File: config.mk
export PLATFORM = asap7
export DESIGN_NAME = seg7_scan_driver
export DESIGN_NICKNAME = d
export VERILOG_FILES = /design/src/rtl/seg7_scan_driver.sv
export SDC_FILE = /design/constraint.sdc
export NUM_CORES = 1
export LEC_CHECK = 0
export BUFFER_PORTS_ARGS = -buffer_cell BUFx2_ASAP7_75t_R
export CAP_MARGIN = 20
export CORE_MARGIN = 1
export CORE_UTILIZATION = 60
export CORNER = TC
export CTS_CLUSTER_SIZE = 14
export DETAILED_ROUTE_END_ITERATION = 8
export PLACE_DENSITY = 0.82
export SETUP_SLACK_MARGIN = 2.0
export SLEW_MARGIN = 20
export SYNTH_ARGS = -nofsm -noshare
export SYNTH_HDL_FRONTEND = slang
export SYNTH_SLANG_ARGS = --single-unit
File: constraint.sdc
# times in ps, capacitances in fF
create_clock -name clk_100 -period 647 [get_ports clk_100]
set_input_delay 129.4 -clock clk_100 [delete_from_list [all_inputs] [get_ports clk_100]]
set_output_delay 129.4 -clock clk_100 [all_outputs]
set_load 3 [all_outputs]
File: src/rtl/seg7_scan_driver.sv
// Eight-digit multiplexed seven-segment driver with frame-coherent display updates
// and optional leading-zero blanking.
module seg7_scan_driver #(
    parameter int CLK_DIV  = 100000,
    parameter int BLANK_LZ = 0
) (
    input  logic        clk_100,
    input  logic        reset,
    input  logic [31:0] data_in,
    input  logic [7:0]  dp_in,
    input  logic        data_valid,
    input  logic        blank,
    output logic        pending,
    output logic        CA,
    output logic        CB,
    output logic        CC,
    output logic        CD,
    output logic        CE,
    output logic        CF,
    output logic        CG,
    output logic        DP,
    output logic [7:0]  AN
);

    localparam int PRE_W = (CLK_DIV > 1) ? $clog2(CLK_DIV) : 1;
    localparam logic [PRE_W-1:0] PRE_MAX = PRE_W'(CLK_DIV - 1);

    logic [PRE_W-1:0] pre_cnt;
    logic [2:0]       idx;
    logic             tick;
    logic             frame_end;
    logic [31:0]      pend_data;
    logic [7:0]       pend_dp;
    logic [31:0]      disp_data;
    logic [7:0]       disp_dp;
    logic             live_p0;
    logic [7:0]       an_nxt;
    logic [6:0]       seg_nxt;
    logic             dp_nxt;

    function automatic logic [6:0] seg_encode(input logic [3:0] nib);
        logic [6:0] s;
        case (nib)
            4'h0: s = 7'b0000001;
            4'h1: s = 7'b1001111;
            4'h2: s = 7'b0010010;
            4'h3: s = 7'b0000110;
            4'h4: s = 7'b1001100;
            4'h5: s = 7'b0100100;
            4'h6: s = 7'b0100000;
            4'h7: s = 7'b0001111;
            4'h8: s = 7'b0000000;
            4'h9: s = 7'b0000100;
            4'hA: s = 7'b0001000;
            4'hB: s = 7'b1100000;
            4'hC: s = 7'b0110001;
            4'hD: s = 7'b1000010;
            4'hE: s = 7'b0110000;
            default: s = 7'b0111000;
        endcase
        return s;
    endfunction

    // Digit i is a leading zero when it and every digit to its left carry no nibble and no dp.
    function automatic logic lz_dark(input logic [31:0] d, input logic [7:0] p, input logic [2:0] i);
        logic dark;
        dark = (i != 3'd0);
        for (int k = 0; k < 8; k++) begin
            if (k >= int'(i) && (d[4*k +: 4] != 4'h0 || p[k]))
                dark = 1'b0;
        end
        return dark;
    endfunction

    assign tick      = (pre_cnt == PRE_MAX);
    assign frame_end = tick && (idx == 3'd7);

    always_ff @(posedge clk_100 or negedge reset) begin
        if (!reset) begin
            pre_cnt <= '0;
            idx     <= '0;
        end else if (tick) begin
            pre_cnt <= '0;
            idx     <= idx + 3'd1;
        end else begin
            pre_cnt <= pre_cnt + PRE_W'(1);
        end
    end

    // A strobe on the boundary bypasses the pending register entirely.
    always_ff @(posedge clk_100 or negedge reset) begin
        if (!reset) begin
            pend_data <= '0;
            pend_dp   <= '0;
            disp_data <= '0;
            disp_dp   <= '0;
            pending   <= 1'b0;
        end else if (data_valid) begin
            if (frame_end) begin
                disp_data <= data_in;
                disp_dp   <= dp_in;
                pending   <= 1'b0;
            end else begin
                pend_data <= data_in;
                pend_dp   <= dp_in;
                pending   <= 1'b1;
            end
        end else if (frame_end && pending) begin
            disp_data <= pend_data;
            disp_dp   <= pend_dp;
            pending   <= 1'b0;
        end
    end

    always_comb begin
        an_nxt  = 8'hFF;
        seg_nxt = seg_encode(disp_data[{idx, 2'b00} +: 4]);
        dp_nxt  = ~disp_dp[idx];
        if (live_p0 && !blank && !(BLANK_LZ != 0 && lz_dark(disp_data, disp_dp, idx)))
            an_nxt = ~(8'd1 << idx);
        if (!live_p0) begin
            seg_nxt = 7'h7F;
            dp_nxt  = 1'b1;
        end
    end

    // Output register stage: live_p0 holds the drive dark for the first edge after reset.
    always_ff @(posedge clk_100 or negedge reset) begin
        if (!reset) begin
            live_p0                  <= 1'b0;
            AN                       <= 8'hFF;
            {CA, CB, CC, CD, CE, CF, CG} <= 7'h7F;
            DP                       <= 1'b1;
        end else begin
            live_p0                  <= 1'b1;
            AN                       <= an_nxt;
            {CA, CB, CC, CD, CE, CF, CG} <= seg_nxt;
            DP                       <= dp_nxt;
        end
    end

endmodule

==> impl_metrics.yaml, run 1 <==
power_and_ir_drop:
  fin_total_pwr_uw: 493
  p_int_uw: 358
  leakage_nw: 67.1
  sequentialPowerShare: 0.391
  ir_drop_v: 0.00226
  switchingPower_uw: 135
  combinationalPowerShare: 0.125
  p_clk_frac: 0.484
  power_density_mw_per_mm2: 4890
  switching_share: 0.274
global_routing:
  track_usage: 0.0993
  use_m4: 0.0361
  grt_pass1_wl_um: 2470
  m2_usage: 0.220
  grt_use_m3: 0.199
  grt_max_degree: 64
  grt_overflow_total: 0
  first_global_vias: 5184
  gr-max-usage-layer: "M2"
min_path:
  min_path_cells: 1
  hp-class: "reg2reg"
  min_from: "disp_dp[1]$_DFFE_PN0P_"
  min_to: "disp_dp[1]$_DFFE_PN0P_"
floorplan:
  ioPinCount: 61
  start_util: 0.622
  die_h_um: 14.0
  rows: 43
  die-area_um2: 195
  die_w_um: 14.0
  coreArea_um2: 138
setup_path:
  slowest_delay_ps: 81
  path_cells: "OR5x1 -> OR5x1 -> OR5x1 -> BUFx3 -> NOR2x2 -> BUFx3 -> OAI22x1"
  critPathMaxFanout: 40
  critical-path-top-delay-family: "simple AND/OR/NAND/NOR gates"
  rrSetupSlack_ps: 152
  cp_data_arrival_time_ps: 567
  r2r_start: "pre_cnt[0]$_DFF_PN0_"
  worstPathRequired_ps: 719
  worstSetupPathType: "reg2reg"
  cpMostUsedCell: "OR5x1"
  worstSetupEndpointType: "flop"
  rr_worst_depth: 7
  start_kind: "flop"
  worst_path_max_delay_cell: "BUFx3"
  r2r-end: "disp_dp[5]$_DFFE_PN0P_"
  critPathBufInv: 2
timing:
  finClkSkew_ps: 5.55
  holdWs_ps: 56.2
  max_freq_mhz: 2020
  rsz0062_at_grt: "no"
  tns_ps: 0
  maxSlewHeadroom: 0.237
  fin_crit_ps: 495
  tightestPinTransition_ps: 244
  setup_ws_ps: 152
  hold_viol: 0
  finalMaxSlewViolations: 0
  setup_viol: 0
  period_share: 0.765
clock_network:
  numClockSinks: 118
  clockBufferDepth: 2
  cts-root-buf: "BUFx4"
  clkTransAtPathRegs_ps: 14
  post_cts_hold_buffer_count: 0
  cts_buffers: 17
  clk_latency_ps: 84
  cts_resized: 0
  postCtsSetupBuffers: 0
  htreeDepth: 4
  cts_tree: "done"
final_layout:
  layout.nets: 754
  layout-area-overhead-vs-synth_pct: 17.6
  fin_util: 0.731
  fin_area_um2: 101
  layout.cells.non_filler: 809
  num_antenna_cells: 0
  drive_gt1_frac: 0.271
  fillers: 683
run_status:
  status: "completed"
yosys:
  ys_types: 29
  syn_avg_cell_area_um2: 0.158
  ys_warn_count: 1
  synth_area_leader_cell: "DFFASRHQNx1"
  synth_top_area_share: 0.522
  synthesis.area_um2: 85.7
  syn_inst: 543
  ys_seq_elements: 118
  synthTopCellsByArea: "DFFASRHQNx1, NAND2x1, OAI22x1, OA21x2, NOR2x1"
  yosysSeqAreaShare: 0.522
placed_design:
  dp_cells: 777
  port_buffers: 60
  dpl-instance-area_um2: 95.6
  gp_congestion: 0.555
  place_hpwl_um: 1060
  place_ws_ps: 165
drt:
  vias_per_cell: 6.83
  drc_errors: 0
  drt-pass1-iter-count: 4
  wire_per_inst_um: 1.85
  vias: 5524
  drtIter0Drc: 141
  routed_wl_um: 1490
  postRouteAntennaNets: 0
flow_run:
  maxCapViolations: 0
placed cells by master (no fill, tap or decap), types with 7 or more instances in the layout:
master / instances
AND2x2: 18
AND3x1: 8
AO21x1: 44
AO221x1: 8
BUFx10: 21
BUFx2: 60
BUFx3: 8
DFFASRHQNx1: 118
INVx1: 32
NAND2x1: 70
NOR2x1: 45
OA21x2: 50
OAI21x1: 11
OAI22x1: 37
OR3x1: 9
OR4x1: 8
OR5x1: 9
TIEHIx1: 119
XOR2x2: 7
sequential cells by signal, summed over array words and instances, names as in the netlist, 3 cells and up:
register   cells
disp_dp        8
idx            3
AN             8
disp_data     32
pend_data     32
pend_dp        8
pre_cnt       17
synthesized netlist by cell type:
| master | number |
|---|---|
| NAND2x1 | 70 |
| AO221x1 | 8 |
| OAI21x1 | 11 |
| AND4x1 | 3 |
| OA21x2 | 50 |
| XNOR2x2 | 4 |
| DFFASRHQNx1 | 118 |
| AOI22x1 | 1 |
| OR2x2 | 6 |
| OAI22x1 | 37 |
| OA211x2 | 6 |
| AOI21x1 | 4 |
| NOR2x2 | 1 |
| AO33x2 | 2 |
| AND2x2 | 18 |
| AND3x1 | 8 |
| OA22x2 | 2 |
| NOR2x1 | 45 |
| OR3x1 | 9 |
| AOI221x1 | 1 |
| INVx1 | 32 |
| XOR2x2 | 7 |
| MAJx2 | 1 |
| BUFx2 | 30 |
| BUFx3 | 7 |
| OR5x1 | 9 |
| AO21x1 | 44 |
| TIEHIx1 | 1 |
| OR4x1 | 8 |
routing by layer:
layer | vias up | share of wire | routed length (um)
M1 | 2088 | - | -
M2 | 3070 | 0.35 | 522
M3 | 319 | 0.52 | 771
M4 | 47 | 0.10 | 152
M5 | 0 | 0.031 | 47
M6 | 0 | 0 | 0
M7 | - | 0 | 0
worst max path at each step:
stage,start,to,slack [ps],depth (start not counted)
after floorplan,pre_cnt[0]$_DFF_PN0_,pend_data[27]$_DFFE_PN0P_,267,9
after global placement,pre_cnt[0]$_DFF_PN0_,disp_data[27]$_DFFE_PN0P_,172,7
after detailed placement,pre_cnt[0]$_DFF_PN0_,disp_data[31]$_DFFE_PN0P_,165,7
after CTS,pre_cnt[0]$_DFF_PN0_,disp_data[4]$_DFFE_PN0P_,161,7
after global routing,pre_cnt[0]$_DFF_PN0_,disp_dp[5]$_DFFE_PN0P_,138,7
final,pre_cnt[0]$_DFF_PN0_,disp_dp[5]$_DFFE_PN0P_,152,7
power by group through the flow:
stage	Sequential, mW	Combinational [mW]	Clock (mW)
2_1_floorplan	0.195	0.0468	0
3_3_place_gp	0.196	0.0601	0
3_5_place_dp	0.196	0.0610	0
4_1_cts	0.193	0.0612	0.241
5_1_grt	0.194	0.0648	0.248
6_report	0.193	0.0614	0.239
cells by family after synthesis:
logic type / after synthesis / share of synthesized area
simple gates: 177 / 0.186
compound gates: 166 / 0.220
flops: 118 / 0.522
buf+inv: 69 / 0.0490
xor+xnor: 11 / 0.0206
fa+ha+maj: 1 / 0.00153
other cells: 1 / 0.000510
layout make-up:
class                           count  area (um2)  area share
Multi-Input combinational cell    355        36.8       0.365
Clock buffer                       23        4.46      0.0443
Sequential cell                   118        44.7       0.444
Tie cell                          119        5.21      0.0516
Tap cell                           86        2.51      0.0249
Timing Repair Buffer               67        5.00      0.0496
Inverter                           32        1.40      0.0139
Clock inverter                      9       0.744     0.00738
Note: power is estimated with default switching activity, not from simulation.
==> run 2, diff against run 1 <==
--- a/config.mk
+++ b/config.mk
@@ -8,11 +8,11 @@
 export BUFFER_PORTS_ARGS = -buffer_cell BUFx2_ASAP7_75t_R
 export CAP_MARGIN = 20
 export CORE_MARGIN = 1
-export CORE_UTILIZATION = 60
+export CORE_UTILIZATION = 54
 export CORNER = TC
 export CTS_CLUSTER_SIZE = 14
 export DETAILED_ROUTE_END_ITERATION = 8
-export PLACE_DENSITY = 0.82
+export PLACE_DENSITY = 0.78
 export SETUP_SLACK_MARGIN = 2.0
 export SLEW_MARGIN = 20
 export SYNTH_ARGS = -nofsm -noshare
==> constraint.sdc (replaced) <==
# times in ps, capacitances in fF
create_clock -name clk_100 -period 430 [get_ports clk_100]
set_input_delay 86 -clock clk_100 [delete_from_list [all_inputs] [get_ports clk_100]]
set_output_delay 86 -clock clk_100 [all_outputs]
set_load 3 [all_outputs]
==> run 2 against run 1 <==
  * Critical path depth is 1 lower
  * Die area is 9.5% higher
  * Sequential power is 51% higher
  * Fmax is 20% higher
  * First-iteration DRC count is 5.0% lower
==> impl_metrics.yaml, run 2 (same netlist as run 1, synthesis figures left out) <==
timing:
  setup_viol: 0
  period_share: 0.962
  hold_viol: 0
  tightestPinTransition_ps: 181
  rsz0062_at_grt: "no"
  fin_crit_ps: 414
  tns_ps: 0
  finalMaxSlewViolations: 0
  max_freq_mhz: 2420
  setup_ws_ps: 16.4
  maxSlewHeadroom: 0.435
  finClkSkew_ps: 5.25
floorplan:
  coreArea_um2: 156
  die_w_um: 14.6
  ioPinCount: 61
  die-area_um2: 213
  rows: 46
  start_util: 0.551
  die_h_um: 14.6
drt:
  routed_wl_um: 1630
  vias_per_cell: 6.98
  drtIter0Drc: 134
  drt-pass1-iter-count: 4
  postRouteAntennaNets: 0
  wire_per_inst_um: 1.98
  vias: 5737
  wl_m3_um: 868
  wl_m4_um: 164
  drc_errors: 0
  wirelength_m2_um: 546
placed_design:
  place_hpwl_um: 1180
  port_buffers: 60
  dpl-instance-area_um2: 96.8
  place_ws_ps: 28.4
  dp_cells: 791
  gp_congestion: 0.557
power_and_ir_drop:
  leakage_nw: 69.5
  power_density_mw_per_mm2: 7380
  ir_drop_v: 0.00250
clock_network:
  postCtsSetupBuffers: 0
  cts_resized: 0
  cts-root-buf: "BUFx4"
  clockBufferDepth: 2
  clk_latency_ps: 83
  numClockSinks: 118
  htreeDepth: 4
  cts_tree: "done"
  post_cts_hold_buffer_count: 0
  cts_buffers: 17
  clkTransAtPathRegs_ps: 13
min_path:
  hp-class: "in2reg"
  min_from: "data_in[4]"
  min_path_cells: 2
  min_to: "pend_data[4]$_DFFE_PN0P_"
final_layout:
  fillers: 765
  drive_gt1_frac: 0.278
  layout.nets: 762
  top_regs: "disp_data (32), pend_data (32), pre_cnt (17)"
  most-common-layout-cells: "TIEHIx1, DFFASRHQNx1, NAND2x1"
  final_common_cell: "TIEHIx1"
  layout-area-overhead-vs-synth_pct: 19.1
  regArea_um2: 44.7
  multi_input_area_um2: 36.8
  layout.cells.non_filler: 822
  num_antenna_cells: 0
  fin_area_um2: 102
run_status:
  status: "completed"
setup_path:
  r2r_start: "pre_cnt[1]$_DFF_PN0_"
  worstSetupEndpointType: "flop"
  start_kind: "flop"
  rrSetupSlack_ps: 16
  r2r-end: "pend_data[18]$_DFFE_PN0P_"
  rr_worst_depth: 6
  cp_data_arrival_time_ps: 476
  critPathMaxFanout: 40
  worstPathRequired_ps: 492
  worstSetupPathType: "reg2reg"
global_routing:
  m2_usage: 0.209
  grt_overflow_total: 0
  track_usage: 0.0977
  use_m4: 0.0305
  grt_max_degree: 49
  grt_pass1_wl_um: 2660
  gr-max-usage-layer: "M2"
  first_global_vias: 5487
  grt_use_m3: 0.205
flow_run:
  maxCapViolations: 0
-- run 2: through the flow --
step / hold WS [ps] / util / power (mW)
6_report: 25.7 / 0.656 / 0.754
4_1_cts: 23.8 / 0.656 / 0.755
3_5_place_dp: 56.1 / 0.622 / 0.389
3_3_place_gp: 56.2 / 0.622 / 0.387
5_1_grt: 20.9 / 0.656 / 0.773
2_1_floorplan: 53.8 / - / 0.363
-- run 2: final cells by class --
class | count | area share
inverters | 32 | 0.0137
multi-input cells | 355 | 0.360
repair buffers | 75 | 0.0592
flip-flops and latches | 118 | 0.438
tie cells | 119 | 0.0510
clock buffers | 31 | 0.0521
well taps | 92 | 0.0263
-- run 2: worst max-delay path by stage --
stage                                      endpoint  slack [ps]                 start
after CTS                    pend_dp[1]$_DFFE_PN0P_          24  pre_cnt[1]$_DFF_PN0_
after global routing         pend_dp[0]$_DFFE_PN0P_           5  pre_cnt[1]$_DFF_PN0_
after global placement    pend_data[18]$_DFFE_PN0P_          34  pre_cnt[1]$_DFF_PN0_
after detailed placement   pend_data[0]$_DFFE_PN0P_          28  pre_cnt[1]$_DFF_PN0_
after floorplan           pend_data[27]$_DFFE_PN0P_          50  pre_cnt[0]$_DFF_PN0_
final                     pend_data[18]$_DFFE_PN0P_          16  pre_cnt[1]$_DFF_PN0_
-- run 2: critical path: stages, from the launching register on --
cell         delay (ps)
DFFASRHQNx1          73
OR5x1                66
OR5x1                50
OR5x1                54
BUFx6f               45
NAND2x1              59
OA21x2               35
-- run 2: report_power, final --
group | internal, mW | switching (mW)
registers | 0.275 | 0.0152
logic | 0.0420 | 0.0518
clock network | 0.245 | 0.125
-- run 2: per-layer routing --
metal,vias to the layer above,part of all wire
M7,-,0
M6,0,0
M5,0,0.030
M4,47,0.10
M3,328,0.53
M2,3259,0.34
M1,2103,-
==> run 3, diff against run 2 <==
--- a/config.mk
+++ b/config.mk
@@ -5,14 +5,15 @@
 export SDC_FILE = /design/constraint.sdc
 export NUM_CORES = 1
 export LEC_CHECK = 0
+export ABC_CLOCK_PERIOD_IN_PS = 430
 export BUFFER_PORTS_ARGS = -buffer_cell BUFx2_ASAP7_75t_R
 export CAP_MARGIN = 20
 export CORE_MARGIN = 1
-export CORE_UTILIZATION = 54
+export CORE_UTILIZATION = 35
 export CORNER = TC
+export CTS_BUF_LIST = BUFx8_ASAP7_75t_R
 export CTS_CLUSTER_SIZE = 14
 export DETAILED_ROUTE_END_ITERATION = 8
-export PLACE_DENSITY = 0.78
 export SETUP_SLACK_MARGIN = 2.0
 export SLEW_MARGIN = 20
 export SYNTH_ARGS = -nofsm -noshare
==> run 3 against run 2 <==
  * Clock-buffer cell count decreased by 12
  * Critical endpoint is now pend_data[28]$_DFFE_PN0P_
  * Combinational power about the same
  * Clock skew decreased by 0.74 ps
  * Largest power group is now registers
  * Die area increased by 46%
  * Clock power decreased by 24%
  * Final cell count increased by 3.0%
  * Power decreased by 12%
  * Highest routed layer unchanged
  * Worst hold slack improved by 6.1 ps
  * First-iteration DRC count increased by 6.0%
  * Sequential power about the same
  * Via count about the same
  * Fmax increased by 1.7%
==> impl_metrics.yaml, run 3 (same netlist as run 1, synthesis figures left out) <==
setup_path:
  critPathMaxFanout: 29
  path_cells: "OR5x1 -> OR5x1 -> OR5x1 -> AND2x2 -> BUFx6f -> NOR2x1 -> AO21x1"
  worst_path_max_delay_cell: "DFFASRHQNx1"
  cp_data_arrival_time_ps: 451
  start_kind: "flop"
  worstPathRequired_ps: 474
  slowest_delay_ps: 76
  worstSetupPathType: "reg2reg"
  rrSetupSlack_ps: 23
  cpMostUsedCell: "OR5x1"
  worstSetupEndpointType: "flop"
global_routing:
  grt_max_degree: 44
  grt_overflow_total: 0
  grt_pass1_wl_um: 2720
  track_usage: 0.0684
  first_global_vias: 5345
final_layout:
  layout.nets: 764
  final_common_cell: "TIEHIx1"
  num_antenna_cells: 0
  fin_util: 0.423
  fillers: 1234
  most-common-layout-cells: "TIEHIx1, DFFASRHQNx1, NAND2x1"
  top_regs: "disp_data (32), pend_data (32), pre_cnt (17)"
  layout-area-overhead-vs-synth_pct: 18.6
  drive_gt1_frac: 0.277
drt:
  postRouteAntennaNets: 0
  wire_per_inst_um: 1.98
  drc_errors: 0
  drtIter0Drc: 142
  drt-pass1-iter-count: 6
  vias_per_cell: 6.77
  wl_m4_um: 156
  vias: 5732
  routed_wl_um: 1680
  wl_m3_um: 829
  wirelength_m2_um: 651
power_and_ir_drop:
  power_density_mw_per_mm2: 6550
  ir_drop_v: 0.00203
  switchingPower_uw: 192
  p_clk_frac: 0.424
  leakage_nw: 67.3
  p_int_uw: 474
  sequentialPowerShare: 0.436
  fin_total_pwr_uw: 666
  combinationalPowerShare: 0.141
  switching_share: 0.288
timing:
  tightestPinTransition_ps: 218
  setup_ws_ps: 23.2
  finalMaxSlewViolations: 0
  finClkSkew_ps: 4.51
  rsz0062_at_grt: "no"
  fin_crit_ps: 407
  max_freq_mhz: 2460
  setup_viol: 0
  tns_ps: 0
  period_share: 0.946
  maxSlewHeadroom: 0.317
  hold_viol: 0
floorplan:
  start_util: 0.357
  die_h_um: 17.7
  rows: 57
  die_w_um: 17.7
  die-area_um2: 312
  ioPinCount: 61
  coreArea_um2: 240
clock_network:
  clk_latency_ps: 63
  htreeDepth: 4
  cts_resized: 0
  cts-root-buf: "BUFx8"
  cts_buffers: 17
  postCtsSetupBuffers: 0
  clkTransAtPathRegs_ps: 15
  clockBufferDepth: 2
  cts_tree: "done"
  numClockSinks: 118
  post_cts_hold_buffer_count: 0
flow_run:
  maxCapViolations: 0
run_status:
  status: "completed"
placed_design:
  gp_congestion: 0.565
  port_buffers: 60
  place_hpwl_um: 1220
  place_ws_ps: 24.4
min_path:
  hp-class: "in2async"
run 3: changes by cell type in the layout (fill, tap and decap cells not counted):
| cell | previous run | this run |
|---|---|---|
| INVx3 | 0 | 3 |
| BUFx3 | 10 | 13 |
| INVx1 | 32 | 35 |
| BUFx2 | 65 | 59 |
| BUFx10 | 20 | 0 |
| BUFx6f | 6 | 5 |
| INVx2 | 0 | 6 |
| BUFx4 | 1 | 0 |
| BUFx8 | 4 | 19 |
| INVx4 | 0 | 1 |
run 3: cell type report:
cell class,count,area [um2],area share
inverter,32,1.40,0.0138
multi-input combinational,355,36.8,0.361
timing repair buffer,77,6.17,0.0606
tie,119,5.21,0.0512
clock inverter,13,0.787,0.00774
tap,114,3.32,0.0327
sequential,118,44.7,0.440
clock buffer,19,3.32,0.0327
run 3: worst max-delay path: cells and delay by family (launching register included):
kind | cells | cell delay, ps
buf+inv | 1 | 34
flops | 1 | 76
simple gates | 5 | 251
compound gates | 1 | 19
run 3: power groups by stage:
stage	registers [mW]	logic, mW	clock network [mW]
floorplan	0.293	0.0703	0
global placement	0.295	0.0929	0
detailed placement	0.295	0.0937	0
CTS	0.290	0.0939	0.287
global route	0.291	0.0993	0.298
finish	0.290	0.0936	0.282
run 3: path summary, 6_finish.rpt:
kind / startpoint / endpoint / cells after the start
worst max-delay path: pre_cnt[0]$_DFF_PN0_ / pend_data[28]$_DFFE_PN0P_ / 7
worst max register to register: pre_cnt[0]$_DFF_PN0_ / pend_data[28]$_DFFE_PN0P_ / 7
worst min-delay path: reset / disp_data[22]$_DFFE_PN0P_ / 1
max in group asynchronous: reset / disp_data[15]$_DFFE_PN0P_ / 2
worst min register to register: disp_dp[1]$_DFFE_PN0P_ / disp_dp[1]$_DFFE_PN0P_ / 1
min in group clk_100: data_in[6] / pend_data[6]$_DFFE_PN0P_ / 2
run 3: stage by stage:
step	std cells	hold WS, ps	area (um2)
finish	847	31.8	102
global route	847	36.2	102
CTS	847	40.8	102
detailed placement	815	56.5	97.6
global placement	815	56.3	97.6
floorplan	661	53.8	90.9
run 3: layer usage:
layer / part of all wire / vias to the layer above / track usage
M1: - / 2108 / -
M2: 0.39 / 3241 / 0.160
M3: 0.49 / 340 / 0.135
M4: 0.093 / 43 / 0.0239
M5: 0.026 / 0 / 0.0175
M6: 0 / 0 / 0
M7: 0 / - / 0
